## config.mk

```make
export PLATFORM = asap7
export DESIGN_NAME = mem_stage
export DESIGN_NICKNAME = d
export VERILOG_FILES = /design/src/rtl/mem_stage.sv
export SDC_FILE = /design/constraint.sdc
export NUM_CORES = 1
export LEC_CHECK = 0
export BUFFER_PORTS_ARGS = -buffer_cell BUFx2_ASAP7_75t_R
export CAP_MARGIN = 30
export CORE_MARGIN = 1
export CORE_UTILIZATION = 40
export CORNER = BC
export CTS_CLUSTER_DIAMETER = 20
export DETAILED_ROUTE_END_ITERATION = 16
export GPL_ROUTABILITY_DRIVEN = 0
export PLACE_DENSITY = 0.68
export SYNTH_ARGS = -nofsm -noshare
export SYNTH_HDL_FRONTEND = slang
export SYNTH_SLANG_ARGS = --single-unit
export TNS_END_PERCENT = 5
```

## constraint.sdc

```tcl
# times in ps, capacitances in fF
create_clock -name clk -period 163 [get_ports clk]
set_input_delay 16.3 -clock clk [delete_from_list [all_inputs] [get_ports clk]]
set_output_delay 16.3 -clock clk [all_outputs]
set_load 1 [all_outputs]
```

## src/rtl/mem_stage.sv

```systemverilog
// rtl/mem_stage.sv - RV32I memory-access stage: data-memory handshake, store lane steering, load extension
package mem_stage_pkg;
   localparam logic [6:0] op_load  = 7'b0000011;
   localparam logic [6:0] op_store = 7'b0100011;

   typedef struct packed {
      logic [6:0] opcode;
      logic       load_regfile;
      logic       write;
   } ctrl_regs;

   typedef struct packed {
      logic        valid;
      logic [31:0] pc;
      ctrl_regs    ctrl;
      logic [2:0]  funct3;
      logic [4:0]  rd;
      logic [31:0] alu;
      logic [31:0] rs2;
   } stage_regs;
endpackage

module mem_stage
   import mem_stage_pkg::*;
(
   input  logic        clk,
   input  logic        rst,
   input  stage_regs   in_regs,
   output logic        stall_out,
   output stage_regs   out_regs,
   output logic [31:0] out_rdata,
   output logic        misalign,
   output logic [31:0] dmem_addr,
   output logic        dmem_read,
   output logic        dmem_write,
   output logic [3:0]  dmem_byte_enable,
   output logic [31:0] dmem_wdata,
   input  logic [31:0] dmem_rdata,
   input  logic        dmem_resp
);
   typedef enum logic {IDLE, WAIT} state_t;

   state_t      state, state_nx;
   logic        is_load, is_store, mem_op, illegal, issue;
   logic [1:0]  off;
   logic [2:0]  f3;
   logic [4:0]  shamt;
   logic [31:0] rshift, load_data, store_data;
   logic [3:0]  store_be;
   stage_regs   suppressed;

   assign f3       = in_regs.funct3;
   assign off      = in_regs.alu[1:0];
   assign shamt    = {off, 3'b000};
   assign is_load  = in_regs.ctrl.opcode == op_load;
   assign is_store = in_regs.ctrl.opcode == op_store;
   assign mem_op   = in_regs.valid & (is_load | is_store);
   assign issue    = mem_op & ~illegal;

   always_comb begin
      illegal = 1'b0;
      if (is_load)
         illegal = (f3 == 3'b011) | (f3 == 3'b110) | (f3 == 3'b111)
                 | ((f3[1:0] == 2'b01) & off[0])
                 | ((f3 == 3'b010) & (off != 2'b00));
      else if (is_store)
         illegal = (f3 >= 3'b011)
                 | ((f3 == 3'b001) & off[0])
                 | ((f3 == 3'b010) & (off != 2'b00));
   end

   // Halfword/byte lanes are selected by the low address bits, both ways.
   always_comb begin
      rshift     = dmem_rdata >> shamt;
      store_data = in_regs.rs2 << shamt;
      case (f3[1:0])
         2'b00:   store_be = 4'b0001 << off;
         2'b01:   store_be = 4'b0011 << off;
         default: store_be = 4'b1111;
      endcase
      case (f3)
         3'b000:  load_data = {{24{rshift[7]}}, rshift[7:0]};
         3'b100:  load_data = {24'h0, rshift[7:0]};
         3'b001:  load_data = {{16{rshift[15]}}, rshift[15:0]};
         3'b101:  load_data = {16'h0, rshift[15:0]};
         default: load_data = rshift;
      endcase
   end

   always_comb begin
      suppressed                   = in_regs;
      suppressed.ctrl.load_regfile = 1'b0;
      suppressed.ctrl.write        = 1'b0;
   end

   always_comb begin
      state_nx  = state;
      stall_out = 1'b0;
      if (!rst) begin
         case (state)
            IDLE: if (issue) begin
               stall_out = 1'b1;
               state_nx  = WAIT;
            end
            WAIT: begin
               stall_out = ~dmem_resp;
               if (dmem_resp) state_nx = IDLE;
            end
            default: state_nx = IDLE;
         endcase
      end
   end

   always_ff @(posedge clk) begin
      if (rst) state <= IDLE;
      else     state <= state_nx;
   end

   always_ff @(posedge clk) begin
      if (rst) begin
         out_regs         <= '0;
         out_rdata        <= '0;
         misalign         <= 1'b0;
         dmem_addr        <= '0;
         dmem_read        <= 1'b0;
         dmem_write       <= 1'b0;
         dmem_byte_enable <= '0;
         dmem_wdata       <= '0;
      end else if (state == IDLE) begin
         out_rdata <= '0;
         if (issue) begin
            out_regs         <= in_regs;
            out_regs.valid   <= 1'b0;
            misalign         <= 1'b0;
            dmem_addr        <= {in_regs.alu[31:2], 2'b00};
            dmem_read        <= is_load;
            dmem_write       <= is_store;
            dmem_byte_enable <= is_load ? 4'b1111 : store_be;
            dmem_wdata       <= is_store ? store_data : 32'h0;
         end else if (mem_op) begin
            out_regs <= suppressed;
            misalign <= 1'b1;
         end else begin
            out_regs <= in_regs;
            misalign <= 1'b0;
         end
      end else begin
         misalign <= 1'b0;
         // in_regs is still the held instruction, so it completes here.
         if (dmem_resp) begin
            out_regs         <= in_regs;
            out_rdata        <= is_load ? load_data : 32'h0;
            dmem_read        <= 1'b0;
            dmem_write       <= 1'b0;
            dmem_byte_enable <= '0;
         end
      end
   end
endmodule

```

# After elaboration in Yosys (flattened, before gate mapping)
# Index checks and enable logic that the tools add are counted.
# totals
regBits,216
input_bits,149
out_inout_bits,218
elab_cells,81
# classes
magnitude_cmp,1
n_eq_ne,11
n_shift,4
muxes,25
bitwise,15
n_reduce_logical,8
# ops
cell,n
two-way mux 114 bit,3
one-hot mux 32 bit (4 select lines),1
two-way mux 74 bit,1
two-way mux 32 bit,2
<< shifter 32 x 5 -> 32 bit,1
right shift 32 x 5 -> 32 bit,1
two-way mux 4 bit,4
== test 3 bit (second input constant),4
two-way mux 1 bit,11
one-hot mux 4 bit (2 select lines),1
== test 7 x 2 -> 1 bit (second input constant),1
== test 7 x 6 -> 1 bit (second input constant),1
bitwise OR 1 bit,7
== test 3 x 2 -> 1 bit (second input constant),2
bitwise AND 1 bit,5
one-hot mux 1 bit (2 select lines),2
AND reduction 2 bit,2
nonzero test 2 bit,2
<< shifter 1 x 2 -> 4 bit (first input constant),1
<< shifter 2 x 2 -> 4 bit (first input constant),1
== test 3 x 1 -> 1 bit (second input constant),1
>= comparator 3 x 2 -> 1 bit (second input constant),1
logical NOT 3 bit,1
inverter 1 bit,3
5 further kinds,5

# Longest topological paths before layout
# Gate-level depths: netlist of the first run.
# depth
ltp_word,11
ltp_mapped,8
ltp_nobuf,6

# Worst setup path after synthesis of the first run
# Ideal clock, no wire load.
# synth_timing
path_type,input to register
start,input in_regs[70] (netlist bit)
end,register dmem_wdata[7]
setup_ps,15.4
t_arrival_ps,166.4
required_ps,147.6
path_slack_ps,-18.8
stages,8
path_buffers,2
path_cell_list,BUFx3 > OA21x2 > OR4x1 > AND3x2 > OR2x2 > BUFx3 > OR3x1 > NAND2x1
# synth_between
elab_chain_cells,9
elab_cells_between_ends,21
classes_between,order compare (1); eq/ne (6); mux (2); bitwise (11); reduce/logical (1)
# synth_rtl
element,line_no,rtl
start: declaration,28,"input stage_regs in_regs,"
"parallel branches: the longest is 5 deep, another holds >= comparator 3 x 2 -> 1 bit",n/a,
two-way mux 1 bit (*),62,if (is_load)
inverter 1 bit (*),58,assign issue = mem_op & ~illegal;
bitwise AND 1 bit (*),58,
AND reduction 2 bit (no source line) (*),n/a,
end signal: assignment,139,dmem_wdata <= is_store ? store_data : 32'h0;
end: declaration,37,"output logic [31:0] dmem_wdata,"
# Mark *: on every way between the ends.
# A chain may end at the register's enable or synchronous reset.

# Worst setup path after layout of the first run
# layout_timing
start,register state
end,output stall_out
# layout_between
elab_chain_cells,3
# layout_rtl
element,line_no,rtl
start: declaration,43,"state_t state, state_nx;"
start signal: assignment,116,else state <= state_nx;
inverter 1 bit (no source line),n/a,
one-hot mux 1 bit (2 select lines) (*),100,case (state)
two-way mux 1 bit (*),99,if (!rst) begin
end: declaration,29,"output logic stall_out,"
# Mark *: on every way between the ends. The rest lies on a longest branch, timed or not.

==> key figures, run 1 <==
Power
  – Power Dens Cells: 21,700 nW/um^2
  – Maximum VDD drop: 0.00798 V
  – P_leak: 0.148 uW

Yosys
  – Synth Instances: 1,225
  – Count of cell types in the netlist: 29
  – Mapped cell area: 147 sq um
  – Syn. warnings: 1
  – Sequential area share after synthesis: 0.428
  – Mean cell area of the mapped netlist: 0.120 sq um
  – Register bit count reported by yosys: 216

Floorplan
  – Die area: 449 sq um
  – Initial Util: 0.408
  – Die height: 21.2 microns
  – FP Rows: 70
  – Chip width: 21.2 microns
  – Core area: 361 sq um
  – Top Ports: 367

Min path
  – Worst Hold End: dmem_byte_enable[3]
  – Hold Startpoint: in_regs[70]
  – HP Class: in -> reg
  – Hold path depth: 6

STA
  – Worst slew margin: 0.806
  – Pins Over Slew Limit: 0
  – Period utilisation layout: 1.32
  – Unrepaired setup endpoints after global routing: yes
  – Period minus WS final: 215 ps
  – Setup_tns: -678 ps
  – Hold slack final: 1.99 ps
  – Final Hold Fails: 0
  – Fmax: 4.66 GHz
  – Final setup fails: 134
  – Skew final: 6.01 ps
  – Slew @ Worst Pin: 62.1 ps
  – Setup WS post-layout: -51.6 ps

Critical path
  – Flop-to-flop setup slack: -13 ps
  – Most frequent CP cell: BUFx6f
  – Crit path max-delay cell type: DFFHQNx1
  – Crit-path cells: BUFx6f -> NOR2x2 -> BUFx6f -> OA21x2 -> BUFx3
  – Critical R2R Launch: state
  – Max FO, Critical Path: 5
  – Worst Setup Start Kind: flop
  – Setup CP Type: reg -> out
  – Worst r2r dst: out_regs[32]
  – CP top delay family: buffers and inverters
  – Slowest stage delay, CP: 47 ps
  – Critical path required time: 147 ps
  – CP endpoint kind: output port
  – Worst path buffer plus inverter count: 3
  – Reg2reg path depth: 7
  – WP data arrival: 198 ps

Detailed routing
  – Via count: 14,074
  – Final WL: 4.62 mm
  – DR DRC count: 0
  – WL/cell: 2.21 microns
  – Post-route ant nets: 0
  – DRT iter0 DRCs: 290
  – Drt pass-1 iters: 4
  – Avg Vias per Cell: 6.74

Final layout
  – Post-layout util: 0.590
  – Share of cells above drive strength 1: 0.617
  – NumNets Final: 2,077
  – Finished Layout Cells: 2,087
  – Antenna cell count: 0
  – Final instance area: 213 sq um
  – Commonest non-fill, non-tap cell in the layout: BUFx2
  – Area grow syn2layout: 44.8%
  – Most frequent cells in the layout: BUFx2 (672), INVx1 (229), DFFHQNx1 (216)
  – Fillers: 1,821

Clock tree
  – H-tree levels: 1
  – Clk slew on worst S/H paths: 13 ps
  – Clk sink count: 216
  – Clock Path Buffers: 3
  – Worst skew pair latency: 73 ps
  – Root Driver: BUFx4
  – TritonCTS clock tree: built
  – CTS buffer count: 26

Global routing
  – GR Overflow Total: 0
  – Total GRT Usage: 0.117
  – First-pass GRT wire length: 6.89 mm
  – Largest net degree at the start of global routing: 42
  – Vias in the first global route: 13,251

Job
  – Total of max-cap violations: 0

Place
  – I/O Buffers: 364
  – Dpl cells: 1,705
  – Area after DPL: 179 sq um
  – HPWL Detailed: 3.09 mm

Run status
  – Status: finished with violations
  – Failing checks: setup timing
## worst min-delay path: stages
cell and delay [ps]:
BUFx2 15, BUFx3 14, NOR2x1 8, BUFx3 13, AO21x1 14, OAI21x1 7
## sequential cells by signal (all words and copies together) (netlist names)
name	cells
dmem_addr	30
state	1
out_rdata	32
out_regs	114
dmem_write	1
misalign	1
dmem_read	1
dmem_wdata	32
dmem_byte_enable	4
## final cells by class
class	count	area [sq um]	area share
Timing Repair Buffer	767	61.1	0.287
Tie cell	2	0.0875	0.000410
Tap cell	140	4.08	0.0191
Multi-Input combinational cell	684	67.8	0.318
Sequential cell	216	63.0	0.295
Inverter	231	10.1	0.0475
Clock buffer	47	6.93	0.0325
## routing by layer
metal	share of wire	vias to the layer above	routed length (microns)	GRT usage
M7	0	-	0	0
M6	0	0	0	0
M5	0.050	0	232	0.0370
M4	0.12	256	554	0.0346
M3	0.47	1146	2160	0.236
M2	0.36	7260	1670	0.265
M1	-	5412	-	-
## cells in the mapped netlist
cell type  count  area [sq um]
AOI21x1        1         0.117
NOR2x1        43          3.76
AO222x2        4         0.700
OA21x2        30          3.06
OR4x1          2         0.204
AND3x1        46          4.02
AND4x1        10          1.02
BUFx3          3         0.262
OR2x2        123          10.8
AND2x2        62          5.42
AO22x1        24          3.15
DFFHQNx1     216          63.0
BUFx6f         2         0.292
OAI22x1        1         0.146
AND2x4         1         0.146
AO21x1        74          6.47
TIELOx1        1        0.0437
NAND2x1       26          2.27
AND3x2         2         0.204
OA211x2      156          18.2
INVx1        231          10.1
NOR2x2         1         0.146
AO32x1         3         0.350
OAI21x1        3         0.350
NAND3x1        2         0.321
AOI211x1       2         0.350
AND5x1         1         0.117
OR3x1         65          5.69
BUFx2         90          6.56
## per-stage QoR
step | setup WS (ps) | total power (uW)
floorplan | -15.7 | 2490
global placement | -41.0 | 2710
detailed placement | -41.2 | 2710
CTS | -55.1 | 4610
global route | -61.9 | 4730
finish | -51.6 | 4620
## cells by family (layout without fill, tap and decap cells)
family,count (synthesis),after routing,synth area share
AND/OR/NAND/NOR,384,386,0.232
buffers and inverters,326,1045,0.117
AO/OA/AOI/OAI,298,298,0.223
flip-flops,216,216,0.428
other,1,2,0.000297
## power by group
part / switching [uW] / internal (uW)
sequential: 17.2 / 2040
clock: 750 / 1040
combinational: 310 / 462
total: 1080 / 3540
## worst max path at each step
| stage | from | end | slack (ps) | cells past startpoint |
|---|---|---|---|---|
| 3_5_place_dp | in_regs[32] | dmem_wdata[3] | -41 | 8 |
| 2_1_floorplan | in_regs[70] | dmem_write | -16 | 8 |
| 4_1_cts | state | stall_out | -55 | 5 |
| 5_1_grt | state | stall_out | -62 | 5 |
| 3_3_place_gp | in_regs[32] | dmem_wdata[2] | -41 | 8 |
| 6_report | state | stall_out | -52 | 5 |
## repair_timing
action	4_1_cts	5_1_grt
gates resized for setup	15	48
setup endpoints to repair	69	189
endpoints found under the hold margin	207	16
cloned	3	8
setup buffers	7	7
hold buffers	294	16
pin swaps	6	53
Note: power is estimated with default switching activity, not from simulation.
==> inputs of run 2 (changes only) <==
--- a/config.mk
+++ b/config.mk
@@ -7,12 +7,14 @@
 export LEC_CHECK = 0
 export BUFFER_PORTS_ARGS = -buffer_cell BUFx2_ASAP7_75t_R
 export CAP_MARGIN = 30
+export CORE_ASPECT_RATIO = 0.9
 export CORE_MARGIN = 1
 export CORE_UTILIZATION = 40
 export CORNER = BC
 export CTS_CLUSTER_DIAMETER = 20
 export DETAILED_ROUTE_END_ITERATION = 16
 export GPL_ROUTABILITY_DRIVEN = 0
+export MAX_ROUTING_LAYER = M5
 export PLACE_DENSITY = 0.68
 export SYNTH_ARGS = -nofsm -noshare
 export SYNTH_HDL_FRONTEND = slang
==> key figures, run 2 (synthesized netlist as in run 1, its figures left out) <==
Detailed routing
  – DRT iter0 DRCs: 333
  – Post-route ant nets: 0
  – Final WL: 4.66 mm
  – Avg Vias per Cell: 6.64
  – DR DRC count: 0
  – Via count: 13,945
  – Drt pass-1 iters: 4
  – WL/cell: 2.22 microns

Critical path
  – Critical path required time: 147 ps
  – Setup CP Type: reg -> out
  – Worst Setup SP: state
  – Max FO, Critical Path: 3
  – CP endpoint kind: output port
  – WP data arrival: 197 ps
  – Worst Setup Start Kind: flop
  – Critical R2R Launch: state
  – Flop-to-flop setup slack: -12 ps

Clock tree
  – H-tree levels: 1
  – Root Driver: BUFx4
  – CTS buffer count: 26
  – TritonCTS clock tree: built
  – Clock Path Buffers: 3
  – Clk slew on worst S/H paths: 12 ps
  – Clk sink count: 216
  – Worst skew pair latency: 72 ps

STA
  – Pins Over Slew Limit: 0
  – Final setup fails: 95
  – Fmax: 4.68 GHz
  – Final Hold Fails: 0
  – Period utilisation layout: 1.31
  – Period minus WS final: 214 ps
  – Setup WS post-layout: -50.6 ps
  – Unrepaired setup endpoints after global routing: yes
  – Hold slack final: 4.66 ps
  – Slew @ Worst Pin: 146 ps
  – Worst slew margin: 0.544
  – Skew final: 4.58 ps

Global routing
  – First-pass GRT wire length: 6.98 mm
  – Largest net degree at the start of global routing: 165
  – GR Overflow Total: 0
  – Vias in the first global route: 13,247
  – Total GRT Usage: 0.158

Floorplan
  – FP Rows: 67
  – Initial Util: 0.403
  – Core area: 365 sq um
  – Die height: 20.2 microns
  – Top Ports: 367
  – Die area: 449 sq um
  – Chip width: 22.2 microns

Final layout
  – Most frequent cells in the layout: BUFx2 (704), INVx1 (229), DFFHQNx1 (216)
  – Antenna cell count: 0
  – Max reg flops: 114
  – Area grow syn2layout: 44.5%
  – Largest Register: out_regs
  – Commonest non-fill, non-tap cell in the layout: BUFx2
  – NumNets Final: 2,099
  – Fillers: 1,776
  – Largest registers: out_regs: 114 flops, dmem_wdata: 32 flops, out_rdata: 32 flops
  – Share of cells above drive strength 1: 0.620
  – Sequential Area: 63.0 sq um
  – Multi-input combinational cell area: 67.4 sq um

Power
  – Maximum VDD drop: 0.00923 V
  – Power Dens Cells: 21,200 nW/um^2
  – Design Power: 4500 uW
  – P_leak: 0.145 uW

Run status
  – Status: finished with violations
  – Failing checks: setup timing

Min path
  – HP Class: in -> reg
  – Hold Startpoint: in_regs[69]

Job
  – Total of max-cap violations: 0

Place
  – HPWL Detailed: 3.05 mm
  – I/O Buffers: 364
-- run 2: cell types whose count changed in the layout (fill, tap and decap cells not counted), sizes merged --
cell,change
BUF,+21
OR2,-2
-- run 2: through the flow --
stage / setup TNS [ps] / instance area, sq um / utilization / instances / setup WS (ps)
after floorplan: -1432 / 148 / - / 1226 / -15.7
after global placement: -2847 / 178 / 0.487 / 1692 / -33.3
after detailed placement: -3037 / 178 / 0.487 / 1692 / -36.8
after CTS: -536 / 209 / 0.573 / 2079 / -59.3
after global routing: -1205 / 213 / 0.582 / 2100 / -63.1
final: -494 / 213 / 0.582 / 2100 / -50.6
-- run 2: area by class of cell --
| class | count | area share |
|---|---|---|
| clock buffer | 44 | 0.0290 |
| multi-input combinational | 682 | 0.317 |
| tie | 2 | 0.000411 |
| tap | 134 | 0.0184 |
| inverter | 231 | 0.0476 |
| timing repair buffer | 791 | 0.291 |
| sequential | 216 | 0.296 |
-- run 2: power breakdown --
| part | internal, uW | total (uW) | switching, uW | leakage (uW) |
|---|---|---|---|---|
| Combinational | 475 | 789 | 314 | 0.105 |
| Clock | 915 | 1650 | 735 | 0.00507 |
| Sequential | 2040 | 2060 | 17.7 | 0.0350 |
-- run 2: critical path, cell delays in order (launching register included) --
cell and delay [ps]:
DFFHQNx1 44, NAND3x1 20, NOR2x2 15, BUFx6f 15, OA21x2 16, BUFx3 13
-- run 2: worst paths after layout --
| kind | end | depth (start not counted) |
|---|---|---|
| setup / recovery | stall_out | 5 |
| hold / removal | dmem_byte_enable[3] | 6 |
| setup reg to reg | dmem_wdata[25] | 7 |
| hold reg to reg | dmem_byte_enable[2] | 2 |
-- run 2: what timing repair did --
item                                   CTS  global route
setup endpoints to repair               15           156
resized for setup                        4            47
gates cloned                             1             2
hold buffers                           339            11
pin swaps                                3            43
setup buffers                            3             9
endpoints found under the hold margin  210            11
-- run 2: per-layer routing --
metal / vias up / GRT usage / wire length, microns
M1: 5451 / - / -
M2: 7223 / 0.265 / 1640
M3: 998 / 0.242 / 2170
M4: 273 / 0.0496 / 602
M5: 0 / 0.0366 / 255
M6: 0 / - / 0
M7: - / - / 0
==> inputs of run 3 (changes only) <==
--- a/config.mk
+++ b/config.mk
@@ -12,10 +12,11 @@
 export CORE_UTILIZATION = 40
 export CORNER = BC
 export CTS_CLUSTER_DIAMETER = 20
+export CTS_CLUSTER_SIZE = 12
 export DETAILED_ROUTE_END_ITERATION = 16
 export GPL_ROUTABILITY_DRIVEN = 0
 export MAX_ROUTING_LAYER = M5
-export PLACE_DENSITY = 0.68
+export PLACE_DENSITY = 0.66
 export SYNTH_ARGS = -nofsm -noshare
 export SYNTH_HDL_FRONTEND = slang
 export SYNTH_SLANG_ARGS = --single-unit
==> constraint.sdc (replaced) <==
# times in ps, capacitances in fF
create_clock -name clk -period 220 [get_ports clk]
set_input_delay 22 -clock clk [delete_from_list [all_inputs] [get_ports clk]]
set_output_delay 22 -clock clk [all_outputs]
set_load 1 [all_outputs]
==> key figures, run 3 (synthesized netlist as in run 1, its figures left out) <==
STA
  – Fmax: 4.76 GHz
  – Slew @ Worst Pin: 109 ps
  – Setup WS post-layout: 9.97 ps
  – Skew final: 3.11 ps
  – Setup_tns: 0 ps
  – Period minus WS final: 210 ps
  – Unrepaired setup endpoints after global routing: no
  – Worst slew margin: 0.658
  – Final Hold Fails: 0
  – Final setup fails: 0
  – Pins Over Slew Limit: 0
  – Period utilisation layout: 0.955

Final layout
  – Antenna cell count: 0
  – Fillers: 1,920
  – Largest registers: out_regs: 114 flops, dmem_wdata: 32 flops, out_rdata: 32 flops
  – NumNets Final: 1,960
  – Max reg flops: 114
  – Commonest non-fill, non-tap cell in the layout: BUFx2
  – Share of cells above drive strength 1: 0.587
  – Most frequent cells in the layout: BUFx2 (607), INVx1 (230), DFFHQNx1 (215)
  – Final instance area: 197 sq um
  – Largest Register: out_regs
  – Area grow syn2layout: 34.1%

Power
  – Power Internal: 2230 uW
  – Switching pwr: 717 uW
  – Register share of total power: 0.518
  – Power Dens Cells: 14,900 nW/um^2
  – Combinational power share: 0.180
  – Clock share of power: 0.302
  – Sw Ratio: 0.244
  – Maximum VDD drop: 0.00537 V
  – P_leak: 0.131 uW

Detailed routing
  – Post-route ant nets: 0
  – WL/cell: 2.29 microns
  – Drt pass-1 iters: 4
  – Final WL: 4.46 mm
  – DRT iter0 DRCs: 282
  – Avg Vias per Cell: 6.87
  – DR DRC count: 0
  – Via count: 13,362

Clock tree
  – Root Driver: BUFx4
  – Clk sink count: 216
  – Worst skew pair latency: 69 ps
  – CTS buffer count: 21
  – H-tree levels: 1
  – TritonCTS clock tree: built
  – Clk slew on worst S/H paths: 13 ps
  – Clock Path Buffers: 3

Floorplan
  – FP Rows: 67
  – Chip width: 22.2 microns
  – Core area: 365 sq um
  – Die area: 449 sq um
  – Die height: 20.2 microns
  – Top Ports: 367
  – Initial Util: 0.403

Job
  – Total of max-cap violations: 0

Critical path
  – Critical path required time: 198 ps
  – Crit-path cells: NOR2x2 -> BUFx12f -> OA21x2 -> BUFx2
  – Max FO, Critical Path: 4
  – WP data arrival: 188 ps
  – Crit path max-delay cell type: DFFHQNx2
  – Flop-to-flop setup slack: 15 ps
  – Slowest stage delay, CP: 52 ps
  – CP endpoint kind: output port
  – Worst Setup Start Kind: flop
  – Setup CP Type: reg -> out

Global routing
  – Total GRT Usage: 0.149
  – Vias in the first global route: 12,366
  – First-pass GRT wire length: 6.57 mm
  – Largest net degree at the start of global routing: 77
  – GR Overflow Total: 0

Place
  – HPWL Detailed: 3.20 mm
  – I/O Buffers: 364
  – Post-place setup slack: 9.59 ps
  – Area after DPL: 175 sq um

Run status
  – Status: complete, no violations

Min path
  – HP Class: in -> reg
-- run 3: changes by cell type in the layout (fill, tap and decap cells not counted), moves of 5 or more --
cell     before  now
BUFx2       704  607
BUFx3        63   34
BUFx6f       25   13
BUFx4f        8    0
BUFx8        24   18
BUFx12f       6    1
-- run 3: final timing paths --
check,from,to,depth (start not counted)
setup / recovery,state,stall_out,4
hold / removal,in_regs[22],out_regs[22],4
setup reg to reg,state,out_regs[84],4
hold reg to reg,dmem_byte_enable[3],dmem_byte_enable[3],2
-- run 3: per-stage QoR --
stage	hold WS (ps)	power, uW	cells	utilization
after global placement	43.7	2000	1670	0.479
after floorplan	33.4	1840	1226	-
after global routing	-0.0310	3020	1944	0.540
after CTS	0.134	2940	1928	0.537
final	3.95	2940	1944	0.540
after detailed placement	43.1	2000	1670	0.479
-- run 3: cell type report --
class	count	area, sq um	share of cell area
Sequential cell	216	63.0	0.319
Inverter	231	10.1	0.0513
Clock buffer	21	3.46	0.0175
Multi-Input combinational cell	682	67.2	0.340
Tap cell	134	3.91	0.0198
Timing Repair Buffer	657	49.6	0.251
Tie cell	2	0.0875	0.000443
Clock inverter	1	0.0729	0.000369
-- run 3: power groups by stage --
stage,Clock [uW],Combinational (uW),Sequential (uW)
floorplan,0,272,1570
global placement,0,430,1570
detailed placement,0,430,1570
CTS,896,523,1530
global route,942,553,1530
finish,889,531,1530
-- run 3: repair_timing --
action                     4_1_cts  5_1_grt
gates resized for setup          8        0
hold endpoints to repair       195       11
cloned                           0        2
setup buffers                    4        3
pin swaps                        2        1
hold buffers                   232       11
setup endpoints to repair        1        1
-- run 3: critical path: cells and delay by family (launching register included) --
kind	cells	cell delay (ps)
DFF	1	52
and+or+nand+nor	1	18
buffers and inverters	2	30
AOI/OAI and AO/OA	1	17
-- run 3: layer usage --
metal | GRT usage | routed length (microns) | up-vias
M1 | - | - | 5155
M6 | - | 0 | 0
M3 | 0.207 | 1940 | 958
M2 | 0.278 | 1730 | 6996
M7 | - | 0 | -
M4 | 0.0403 | 522 | 253
M5 | 0.0409 | 269 | 0
